## config.mk

```make
export PLATFORM = ihp-sg13g2
export DESIGN_NAME = unpacker_bp
export DESIGN_NICKNAME = d
export VERILOG_FILES = /design/src/rtl/unpacker_pkg.sv /design/src/rtl/unpacker_beat_sel.sv /design/src/rtl/unpacker_bp.sv
export SDC_FILE = /design/constraint.sdc
export NUM_CORES = 1
export LEC_CHECK = 0
export BUFFER_PORTS_ARGS = -buffer_cell sg13g2_buf_2
export CAP_MARGIN = 20
export CORE_ASPECT_RATIO = 0.6
export CORE_MARGIN = 22
export CORE_UTILIZATION = 50
export DETAILED_ROUTE_END_ITERATION = 6
export PLACE_DENSITY = 0.86
export SLEW_MARGIN = 20
export SYNTH_ARGS = -nofsm -noshare
export SYNTH_HDL_FRONTEND = slang
export SYNTH_SLANG_ARGS = --single-unit
export TNS_END_PERCENT = 5
```

## constraint.sdc

```tcl
create_clock -name clk -period 2 [get_ports clk]
set_input_delay 0.3 -clock clk [delete_from_list [all_inputs] [get_ports clk]]
set_output_delay 0.3 -clock clk [all_outputs]
set_load 0.02 [all_outputs]
```

## src/rtl/unpacker_pkg.sv

```systemverilog
// unpacker_pkg: FSM state type and beat arithmetic shared by the unpacker
package unpacker_pkg;
  typedef enum logic {IDLE, SEND} state_t;
  // number of beats needed for vbc bytes on an ob-byte bus
  function automatic logic [7:0] num_beats(input logic [7:0] vbc, input int unsigned ob);
    return 8'((32'(vbc) + ob - 1) / ob);
  endfunction
  // bytes carried by the last beat, vbc - (beats-1)*ob, for vbc >= 1
  function automatic logic [7:0] last_vbc(input logic [7:0] vbc, input int unsigned ob);
    return 8'((32'(vbc) + ob - 1) % ob + 1);
  endfunction
endpackage

```

## src/rtl/unpacker_beat_sel.sv

```systemverilog
// unpacker_beat_sel: selects the current narrow beat out of the held wide word
//   held   in  IN_BYTES*8   held input word, byte i at held[i*8 +: 8]
//   beat   in  BW           beat index
//   o_data out OUT_BYTES*8  held[beat*OUT_BYTES*8 +: OUT_BYTES*8]
module unpacker_beat_sel #(
  parameter int unsigned IN_BYTES  = 160,
  parameter int unsigned OUT_BYTES = 32,
  parameter int          BW        = 3
) (
  input  logic [IN_BYTES*8-1:0]  held,
  input  logic [BW-1:0]          beat,
  output logic [OUT_BYTES*8-1:0] o_data
);
  localparam int unsigned NB = IN_BYTES / OUT_BYTES;
  always_comb begin
    o_data = held[OUT_BYTES*8-1:0];
    for (int i = 1; i < NB; i++)
      o_data = (beat == BW'(i)) ? held[i*OUT_BYTES*8 +: OUT_BYTES*8] : o_data;
  end
endmodule

```

## src/rtl/unpacker_bp.sv

```systemverilog
// unpacker_bp: splits wide words into OUT_BYTES beats with backpressure and zero-bubble reload
//   clk, reset_L (sync, active-low)
//   val/sop/eop/vbc/data in, ready out           : wide input word handshake
//   o_val/o_sop/o_eop/o_vbc/o_data out, o_ready in: narrow beat handshake
//   idle out                                       : holding register empty
//   err out (only with UNPK_ERR_EN)                : sticky protocol error
module unpacker_bp
  import unpacker_pkg::*;
#(
  parameter int unsigned IN_BYTES  = 160,
  parameter int unsigned OUT_BYTES = 32
) (
  input  logic                   clk,
  input  logic                   reset_L,
  input  logic                   val,
  input  logic                   sop,
  input  logic                   eop,
  input  logic [7:0]             vbc,
  input  logic [IN_BYTES*8-1:0]  data,
  output logic                   ready,
  output logic                   o_val,
  input  logic                   o_ready,
  output logic                   o_sop,
  output logic                   o_eop,
  output logic [7:0]             o_vbc,
  output logic [OUT_BYTES*8-1:0] o_data,
  output logic                   idle
`ifdef UNPK_ERR_EN
  ,
  output logic                   err
`endif
);
  localparam int unsigned NB = IN_BYTES / OUT_BYTES;
  localparam int          BW = $clog2(NB + 1);
  state_t                state_q, state_d;
  logic [IN_BYTES*8-1:0] data_q, data_d;
  logic                  sop_q, sop_d, eop_q, eop_d;
  logic [7:0]            vbc_q, vbc_d, vbc_c;
  logic [BW-1:0]         beats_q, beats_d, beat_q, beat_d;
  logic                  last_beat, take, acc;
  assign idle  = state_q == IDLE;
  assign o_val = state_q == SEND;
  assign o_sop = o_val & sop_q & (beat_q == '0);
  assign o_eop = o_val & eop_q & last_beat;
  assign o_vbc = !o_val ? 8'd0 : last_beat ? last_vbc(vbc_q, OUT_BYTES) : 8'(OUT_BYTES);
  always_comb begin
    vbc_c     = (vbc > 8'(IN_BYTES)) ? 8'(IN_BYTES) : vbc;
    last_beat = beat_q == beats_q - BW'(1);
    take      = o_val & o_ready;
    ready     = idle | (take & last_beat);
    acc       = val & ready & (vbc != 8'd0);
    state_d   = acc ? SEND : (take & last_beat) ? IDLE : state_q;
    data_d    = acc ? data : data_q;
    sop_d     = acc ? sop : sop_q;
    eop_d     = acc ? eop : eop_q;
    vbc_d     = acc ? vbc_c : vbc_q;
    beats_d   = acc ? BW'(num_beats(vbc_c, OUT_BYTES)) : beats_q;
    beat_d    = acc ? '0 : take ? beat_q + BW'(1) : beat_q;
  end
  always_ff @(posedge clk) begin
    if (!reset_L) begin
      state_q <= IDLE;
      sop_q   <= 1'b0;
      eop_q   <= 1'b0;
      vbc_q   <= 8'd0;
      beats_q <= '0;
      beat_q  <= '0;
    end else begin
      state_q <= state_d;
      sop_q   <= sop_d;
      eop_q   <= eop_d;
      vbc_q   <= vbc_d;
      beats_q <= beats_d;
      beat_q  <= beat_d;
    end
  end
  // payload needs no reset: it is only observed while o_val is high
  always_ff @(posedge clk) data_q <= data_d;
  unpacker_beat_sel #(.IN_BYTES(IN_BYTES), .OUT_BYTES(OUT_BYTES), .BW(BW)) u_sel (
    .held(data_q),
    .beat(beat_q),
    .o_data(o_data)
  );
`ifdef UNPK_ERR_EN
  logic open_q, open_d, err_q, err_d;
  always_comb begin
    open_d = acc ? !eop : open_q;
    err_d  = err_q | (acc & ((sop & open_q) | (!sop & !open_q) |
                             (vbc > 8'(IN_BYTES)) | (!eop & (vbc < 8'(IN_BYTES)))));
  end
  always_ff @(posedge clk) begin
    if (!reset_L) begin
      open_q <= 1'b0;
      err_q  <= 1'b0;
    end else begin
      open_q <= open_d;
      err_q  <= err_d;
    end
  end
  assign err = err_q;
`endif
endmodule
```

Yosys cells after proc, flatten, opt, wreduce, memory -nomap -nowiden
Cells that the tools add are included.

storage, ports and cells
  logic and storage cells = 44
  input bits = 1294
  output and inout bits = 269
  register bits after elaboration = 1294

cells by class
  order comparisons = 1
  equality and inequality tests = 5
  reduce and logical (&&, ||, !) cells = 4
  bitwise logic cells = 11
  add/sub/neg operators = 7
  multiplexer cells = 9

operators with widths
  kind                 count
  $mux 256             4
  $mux 6               2
  $add 8x6->8 const B  1
  $and 1x1->1          8
  $gt 8x8->1 const B   1
  $mux 8               1
  $reduce_bool 8->1    1
  $sub 8x1->8 const B  1
  $add 5x1->6 const B  1
  $eq 3x2->1 const B   2
  $add 5x1->5 const B  1
  $sub 5x1->5 const B  1
  $add 3x1->3 const B  1
  $eq 3x1->1 const B   1
  $eq 3x3->1           1
  $eq 3x3->1 const B   1
  $logic_not 3->1      1
  $sub 3x1->3 const B  1
  $mux 1               2
  $not 1->1            2
  $reduce_bool 2->1    1
  $reduce_or 2->1      1
  $or 1x1->1           1

Logic depth before layout (Yosys ltp)
Gate-level depths: netlist of run 1.

  word-level depth = 7
  depth in mapped cells = 11
  mapped depth without buffers = 5

By module
Synthesis of run 1 repeated with hierarchy kept, for this count alone.

second synthesis, totals
  cells, all modules = 4884
  area total of the unflattened synthesis = 115934.6 µm²

by module, submodules not included
  module             cells an instance  area an instance (µm²)  times used
  unpacker_bp        2828               93996.7                 1
  unpacker_beat_sel  2056               21937.9                 1

Least setup slack after synthesis of run 1
Ideal clock, no wire load.

  path kind = register to register
  start point = register beat_q[2]
  end point = register beats_q[0]
  required time = 1.878 ns
  setup time = 0.122 ns
  cell stages (with the launch flop) = 12
  path buffers = 6
  setup slack = 0.571 ns
  data arrival time = 1.307 ns
  cell sequence = dfrbpq_1 > buf_16 > xnor2_1 > buf_4 > and3_1 > a21o_2 > o21ai_1 > buf_8 > buf_16 > buf_16 > buf_16 > mux2_1

on the way
  word-level cells in the longest chain between the ends = 5

ends and longest elaborated chain
  what                       RTL line           text
  start, declared            unpacker_bp.sv:39  logic [BW-1:0] beats_q, beats_d, beat_q, beat_d;
  start signal, assigned     unpacker_bp.sv:74  beat_q <= beat_d;
  $eq 3x3->1                 unpacker_bp.sv:48  last_beat = beat_q == beats_q - BW'(1);
  $and 1x1->1                unpacker_bp.sv:50  ready = idle | (take & last_beat);
  $or 1x1->1                 unpacker_bp.sv:50
  $and 1x1->1 (2 in series)  unpacker_bp.sv:51  acc = val & ready & (vbc != 8'd0);
  end signal, assigned       unpacker_bp.sv:73  beats_q <= beats_d;
  end, declared              unpacker_bp.sv:39

No other way between the ends.
A chain may end at the register's enable or synchronous reset.

Final worst setup path of run 1
  start point = register beat_q[2]
  end point = output o_data[33]

on the way
  word-level cells in the longest chain between the ends = 5
  elaborated cells between the ends (all ways) = 8
  classes of those cells = eq/ne (4); mux (4)

ends and longest elaborated chain
  what                    RTL line                 text
  $eq 3x1->1              unpacker_beat_sel.sv:18  o_data = (beat == BW'(i)) ? held[i*OUT_BYTES*8 +: OUT_BYTES*8] : o_data;
  $mux 256 (3 in series)  unpacker_beat_sel.sv:18
  $mux 256 (*)            unpacker_beat_sel.sv:18
  end, declared           unpacker_bp.sv:26        output logic [OUT_BYTES*8-1:0] o_data,

Mark *: on every way between the ends. The rest lies on a longest branch, timed or not.

==> flow_summary_export.csv, run 1 <==
group,metric,value,unit
status,outcome,"finished with violations",
status,failed_checks,"fanout limit, setup timing",
worst_setup_path,r2r_end,"data_q[1022]",
power_and_ir_drop,netSwitchingFraction,23.2,%
sta,worst_pin_slew,593,ps
placed_design,hpwl,316000,µm
worst_setup_path,critical_path.startpoint,"beat_q[2]",
cts,cts_tree,"built",
synth,synth.lib_cells_used.distinct,33,
grt,grt_first_pass_wirelength,703000,µm
sta,fin_skew,23.2,ps
grt,grt_max_degree,17,
route,detail_route.drc_violations,0,
cts,clk_latency,450,ps
run,timing.max_cap.violations,0,
finish,register_area,63400,µm²
worst_setup_path,crit_chain,"inv_4 > buf_8 > buf_8 > buf_2 > buf_4 > nand4_1 > nand3_1 > nand3_1 > a22oi_1 > buf_2",
sta,finalSetupViolations,1484,
floorplan,core-area,230000,µm²
cts,ctsLongestPathBuffers,4,
sta,layout_worst_path_cycle_share,124,%
finish,num-nets-final,11300,
route,metal3_length,199000,µm
route,route.metal4.wl,121000,µm
worst_setup_path,worstReg2RegStart,"beat_q[0]",
sta,grt_setup_unrepaired,"yes",
route,routed-via-count,75800,
floorplan,initial_core_util,50.4,%
synth,syn_area,116000,µm²
cts,clock_tree.htree_level_count,5,
grt,first_global_vias,68100,
cts,worst_setup_hold_path_clk_slew,30,ps
sta,hold_violations,0,
placed_design,numPortBuffers,1560,
cts,root_buffer,"sg13g2_buf_16",
route,final_antenna_net_count,0,
floorplan,die_area,278000,µm²
grt,grt_overflow_total,0,
worst_setup_path,cp-endpoint,"o_data[33]",
floorplan,chipWidth,666,µm
worst_setup_path,startpoint_kind_of_the_worst_setup_timing_path,"flip-flop",
route,drt-pass1-iter-count,5,
cts,tritoncts.num_buffers,211,
power_and_ir_drop,pwr-share-seq,52.1,%
worst_setup_path,worstPathBufferInverterCount,6,
power_and_ir_drop,cellInternalPower,0.0619,W
power_and_ir_drop,power_density,462,nW/µm²
worst_setup_path,worstPathRequired,1700,ps
sta,setup_total_negative_slack,-213650,ps
sta,fin_crit,2470,ps
power_and_ir_drop,ir_worst_vdd,11.3,mV
worst_setup_path,worstSetupPathDepth,10,
route,wirelength,556000,µm
placed_design,gp_congestion,0.655,
cts,cts_sink_cnt,1294,
synth,yosysSeqAreaShare,54.7,%
synth,synth-seq-cells,1294,
power_and_ir_drop,static-leakage-power,5650,nW
floorplan,tap-cell-count,0,
sta,timing.slew.headroom,76.4,%
synth,yosysWarningCount,1,
hold_path,kind_of_path_behind_the_tightest_hold_check,"primary input to flip-flop",
worst_setup_path,critPathMaxStageDelay,240,ps
sta,clock.fmax,405,MHz
worst_setup_path,critPathMaxFanout,8,
worst_setup_path,worst_ep_arrival_time,2170,ps
finish,drive_above_1_share,24.0,%
route,first_iter_violations,12300,
floorplan,ioPinCount,1563,
route,wl_metal2,228000,µm
route,detail_route.wl_per_cell,55.3,µm
placed_design,dp_worst_setup_slack,-183,ps
grt,groute.usage.overall,23.6,%
sta,finalWorstSetupSlack,-471,ps
floorplan,placementRows,98,
floorplan,chipHeight,417,µm
power_and_ir_drop,clockPowerShare,31.3,%
grt,grt_antenna_before_repair,11,
worst_setup_path,worstSetupPathType,"flip-flop to output port",
synth,syn_inst,5215,
finish,multiInputGateArea,41500,µm²
worst_setup_path,depth_of_the_worst_register_to_register_path,13,
worst_setup_path,timing.reg2reg.setup_slack,-400,ps
worst_setup_path,critical-path-slowest-cell,"sg13g2_nand3_1",
worst_setup_path,cp_top_family,"buffers and inverters",
worst_setup_path,endpoint_kind,"output port",
sta,pins_over_their_fanout_limit,1,
synth,syn-mean-instance-area,22.2,µm²
power_and_ir_drop,switchingPower,0.0188,W
power_and_ir_drop,pwr-share-comb,16.6,%
finish,fillerInstances,7094,
sta,timing.final.max_slew_violations,0,
finish,synthToLayoutAreaGrowth,50.5,%
route,via_per_inst,7.54,
-- metal layers --
metal / up-vias / share of wire, % / global-route usage, %
Metal5: - / 1.5 / 0.654
Metal4: 769 / 22 / 9.72
Metal3: 10800 / 36 / 31.1
Metal2: 36100 / 41 / 56.6
Metal1: 28200 / - / -
-- metrics by stage --
| stage | hold WS [ps] | power (W) | instance area [µm²] | cells | utilization [%] |
|---|---|---|---|---|---|
| 2_1_floorplan | 297 | 0.0472 | 125000 | 6509 | - |
| 3_3_place_gp | 306 | 0.0507 | 140000 | 8490 | 60.7 |
| 3_5_place_dp | 307 | 0.0511 | 140000 | 8499 | 60.8 |
| 4_1_cts | 0.0129 | 0.0766 | 172000 | 9977 | 74.8 |
| 5_1_grt | 10.7 | 0.0814 | 174000 | 10100 | 75.8 |
| 6_report | 131 | 0.0807 | 175000 | 10100 | 75.8 |
-- power by group through the flow --
stage          registers, W  clock network [W]  logic (W)
6_report             0.0420             0.0252     0.0134
3_5_place_dp         0.0415                  0    0.00962
3_3_place_gp         0.0413                  0    0.00937
2_1_floorplan        0.0407                  0    0.00655
5_1_grt              0.0421             0.0256     0.0137
4_1_cts              0.0413             0.0236     0.0116
-- final cells by class --
type / instances / share of cell area (%)
multi-input combinational: 3161 / 23.8
antenna: 12 / 0.0374
tie: 1296 / 5.39
timing repair buffer: 3812 / 28.1
inverter: 264 / 0.830
sequential: 1294 / 36.3
clock buffer: 213 / 5.54
clock inverter: 1 / 0.00416
-- cell usage after synthesis (all sizes together) --
cell | instances | share of area [%]
nor2 | 5 | 0.031
xnor2 | 5 | 0.063
and3 | 4 | 0.044
nand3b | 1 | 0.011
dfrbpq | 1294 | 55
mux2 | 1291 | 20
nand3 | 514 | 4.0
a21o | 2 | 0.023
a22oi | 256 | 2.4
nand4 | 256 | 2.4
o21ai | 259 | 2.0
inv | 264 | 1.2
tielo | 1 | 0.0063
a21oi | 262 | 2.1
nand2 | 4 | 0.025
and2 | 26 | 0.20
nor4 | 3 | 0.038
nand2b | 260 | 2.0
or2 | 2 | 0.016
a221oi | 2 | 0.025
and4 | 1 | 0.013
buf | 494 | 8.4
tiehi | 1 | 0.0063
nor3 | 4 | 0.031
nor2b | 4 | 0.031
-- flip-flops by register name, indices dropped and copies added, names as in the netlist --
signal   cells
beat_q       3
beats_q      3
o_val        1
sop_q        1
data_q    1280
vbc_q        5
eop_q        1
-- worst reg2reg max path, stage delays in order, from the launching register on --
cell and delay, ps:
sg13g2_dfrbpq_2 260, sg13g2_buf_8 120, sg13g2_buf_2 100, sg13g2_nor2b_2 110, sg13g2_mux2_1 150, sg13g2_a21o_2 160
sg13g2_o21ai_1 290, sg13g2_buf_8 200, sg13g2_buf_8 140, sg13g2_buf_8 120, sg13g2_buf_8 80, sg13g2_buf_1 220
sg13g2_buf_1 170, sg13g2_mux2_1 190
-- worst min-delay path by stage --
| stage | slack (ps) | from | cells past startpoint | to |
|---|---|---|---|---|
| 2_1_floorplan | 300 | data_q[512] | 1 | data_q[512] |
| 3_3_place_gp | 310 | data_q[548] | 1 | data_q[548] |
| 3_5_place_dp | 310 | data_q[672] | 1 | data_q[672] |
| 4_1_cts | 0.01 | data[460] | 2 | data_q[460] |
| 5_1_grt | 10 | data[3] | 2 | data_q[3] |
| 6_report | 130 | data[1034] | 2 | data_q[1034] |
-- cells in the final DEF (no fill, tap or decap), types with 131 or more instances in the layout --
master and count:
sg13g2_a21oi_1 255, sg13g2_a22oi_1 256, sg13g2_buf_1 358, sg13g2_buf_16 255, sg13g2_buf_2 1751, sg13g2_buf_4 131
sg13g2_buf_8 246, sg13g2_dfrbpq_1 1291, sg13g2_dlygate4sd3_1 1284, sg13g2_inv_1 262, sg13g2_mux2_1 1291, sg13g2_nand2b_1 258
sg13g2_nand3_1 514, sg13g2_nand4_1 256, sg13g2_o21ai_1 259, sg13g2_tiehi 1294
-- logic make-up (layout without fill, tap and decap cells) --
group                     Yosys count  count (layout)  synth area share (%)
DFF                              1294            1294                  54.7
muxes                            1291            1291                  20.2
and+or+nand+nor                  1084            1084                  8.91
AOI/OAI and AO/OA                 781             781                  6.53
buffers and inverters             758            4290                  9.60
xor gates and xnor gates            5               5                0.0626
other                               2            1308                0.0125
-- repair_timing --
action,in CTS,in global routing
gates resized for setup,395,207
pin swaps,349,198
hold buffers,1249,35
endpoints found under the hold margin,1248,35
setup buffers,18,31
setup endpoints to repair,312,1383
Note: power is estimated with default switching activity, not from simulation.
==> inputs of run 2 (changes only) <==
Settings changed: CELL_PAD_IN_SITES_DETAIL_PLACEMENT from default to 0, CELL_PAD_IN_SITES_GLOBAL_PLACEMENT from default to 1, CORE_UTILIZATION 50 to 45, PLACE_DENSITY 0.86 to 0.92.
==> run 2 against run 1 <==
- total power fell by 2.7%
- largest cell class unchanged
- hold slack better by 28 ps
- critical endpoint is now o_data[228]
- the flow still finishes with violations (fanout limit, setup timing)
- via count shrank 12%
- clock skew fell by 11 ps
==> flow_summary_export.csv, run 2 (same netlist as run 1, synthesis figures left out) <==
group,metric,value,unit
status,outcome,"finished with violations",
status,failed_checks,"fanout limit, setup timing",
route,wirelength,468000,µm
sta,clock.fmax,423,MHz
sta,finalWorstSetupSlack,-365,ps
worst_setup_path,depth_of_the_worst_register_to_register_path,11,
power_and_ir_drop,ir_worst_vdd,12.9,mV
grt,grt_overflow_total,0,
floorplan,chipWidth,699,µm
floorplan,tap-cell-count,0,
floorplan,ioPinCount,1563,
finish,layout_common_cells,"1794 x sg13g2_buf_2, 1294 x sg13g2_tiehi, 1291 x sg13g2_mux2_1, 1291 x sg13g2_dfrbpq_1, 1284 x sg13g2_dlygate4sd3_1",
worst_setup_path,worstPathRequired,1700,ps
worst_setup_path,r2r_end,"data_q[687]",
floorplan,chipHeight,437,µm
cts,cts_tree,"built",
cts,clk_latency,440,ps
placed_design,numPortBuffers,1560,
sta,layout_worst_path_cycle_share,118,%
worst_setup_path,startpoint_kind_of_the_worst_setup_timing_path,"flip-flop",
route,routed-via-count,66900,
grt,first_global_vias,64100,
grt,groute.usage.overall,18.5,%
grt,grt_first_pass_wirelength,619000,µm
finish,stdcell_area,175000,µm²
worst_setup_path,worstReg2RegStart,"beat_q[2]",
route,detail_route.wl_per_cell,46.5,µm
power_and_ir_drop,power_density,449,nW/µm²
finish,drive_above_1_share,24.1,%
cts,clock_tree.htree_level_count,5,
cts,cts_sink_cnt,1294,
sta,grt_setup_unrepaired,"yes",
finish,mostFrequentLayoutCell,"sg13g2_buf_2",
hold_path,kind_of_path_behind_the_tightest_hold_check,"primary input to flip-flop",
floorplan,placementRows,103,
worst_setup_path,endpoint_kind,"output port",
floorplan,core-area,255000,µm²
grt,grt_max_degree,17,
worst_setup_path,critPathMaxFanout,6,
sta,finalSetupViolations,273,
floorplan,initial_core_util,45.5,%
finish,instances_no_fill,10100,
cts,worst_setup_hold_path_clk_slew,30,ps
run,timing.max_cap.violations,0,
placed_design,gp_congestion,0.648,
sta,timing.slew.headroom,82.5,%
sta,fin_crit,2360,ps
finish,synthToLayoutAreaGrowth,50.7,%
hold_path,min_delay_worst_endpoint,"vbc_q[4]",
cts,root_buffer,"sg13g2_buf_16",
sta,setup_total_negative_slack,-44680,ps
sta,fin_skew,11.7,ps
sta,pins_over_their_fanout_limit,1,
route,final_antenna_net_count,0,
finish,register_containing_the_most_flip_flops_in_the_final_layout,"data_q",
worst_setup_path,critical_path.startpoint,"beat_q[1]",
route,wl_metal2,212000,µm
route,via_per_inst,6.64,
placed_design,place_area,139000,µm²
power_and_ir_drop,static-leakage-power,7060,nW
worst_setup_path,worst_ep_arrival_time,2060,ps
finish,num-nets-final,11300,
route,drt-pass1-iter-count,5,
worst_setup_path,worstSetupPathType,"flip-flop to output port",
floorplan,die_area,306000,µm²
power_and_ir_drop,finalPower,0.0785,W
cts,tritoncts.num_buffers,211,
grt,grt_antenna_before_repair,14,
finish,fillerInstances,9708,
route,route.metal4.wl,57900,µm
cts,ctsLongestPathBuffers,4,
placed_design,hpwl,317000,µm
sta,hold_violations,0,
finish,largest_reg_flops,1280,
sta,worst_pin_slew,440,ps
hold_path,worstHoldStart,"vbc[4]",
route,metal3_length,194000,µm
route,detail_route.drc_violations,0,
placed_design,dp_worst_setup_slack,-432,ps
hold_path,holdPathStages,3,
finish,reg_top3,"data_q (1280), vbc_q (5)",
route,first_iter_violations,7879,
sta,timing.final.max_slew_violations,0,
worst_setup_path,timing.reg2reg.setup_slack,-90,ps
placed_design,place_inst,8510,
-- run 2: changes by cell type in the layout (fill, tap and decap cells not counted), moves of 5 or more --
cell	change
sg13g2_buf_8	-60
sg13g2_buf_2	+43
sg13g2_buf_16	+26
sg13g2_buf_4	+5
-- run 2: worst max-delay path by stage --
stage | endpoint | depth (start not counted) | slack, ps
6_report | o_data[228] | 10 | -360
5_1_grt | o_data[228] | 10 | -560
4_1_cts | o_data[155] | 10 | -340
3_5_place_dp | data_q[375] | 13 | -430
3_3_place_gp | o_data[199] | 9 | -30
2_1_floorplan | beats_q[0] | 11 | 570
-- run 2: metal layers --
metal	global-route usage, %	part of all wire, %	vias to the layer above
Metal5	0.400	0.85	-
Metal4	3.38	12	251
Metal3	28.2	41	5981
Metal2	43.8	45	32400
Metal1	-	-	28200
-- run 2: repair_timing --
| item | 4_1_cts | 5_1_grt |
|---|---|---|
| hold buffers | 1283 | 1 |
| endpoints found under the setup margin | 396 | 696 |
| pin swaps | 362 | 225 |
| setup buffers | 11 | 41 |
| hold endpoints to repair | 1283 | 1 |
| resized for setup | 392 | 279 |
-- run 2: cell type report --
class,instances,area [µm²],area share [%]
antenna,12,65.3,0.0374
clock buffer,213,9660,5.53
clock inverter,1,7.26,0.00415
inverter,264,1450,0.829
multi-input combinational,3161,41500,23.7
sequential,1294,63400,36.3
tie,1296,9410,5.38
timing repair buffer,3826,49300,28.2
-- run 2: where the power goes --
| part | internal (W) | switching, W | total (W) |
|---|---|---|---|
| Combinational | 0.00665 | 0.00577 | 0.0124 |
| Sequential | 0.0396 | 0.00199 | 0.0416 |
| Clock | 0.0155 | 0.00894 | 0.0245 |
-- run 2: metrics by stage --
stage / hold slack, ps / utilization, %
global placement: 306 / 54.6
global route: 5.50 / 68.5
CTS: 1.55 / 67.6
floorplan: 297 / -
finish: 159 / 68.5
detailed placement: 307 / 54.7
-- run 2: worst max-delay path, cell delays in order (launching register included) --
cell	delay (ps)
sg13g2_dfrbpq_2	210
sg13g2_nor2b_2	150
sg13g2_nand2b_1	120
sg13g2_buf_8	140
sg13g2_buf_16	100
sg13g2_buf_16	70
sg13g2_nand3_1	40
sg13g2_nand3_1	220
sg13g2_a22oi_1	310
sg13g2_buf_2	170
sg13g2_buf_8	80
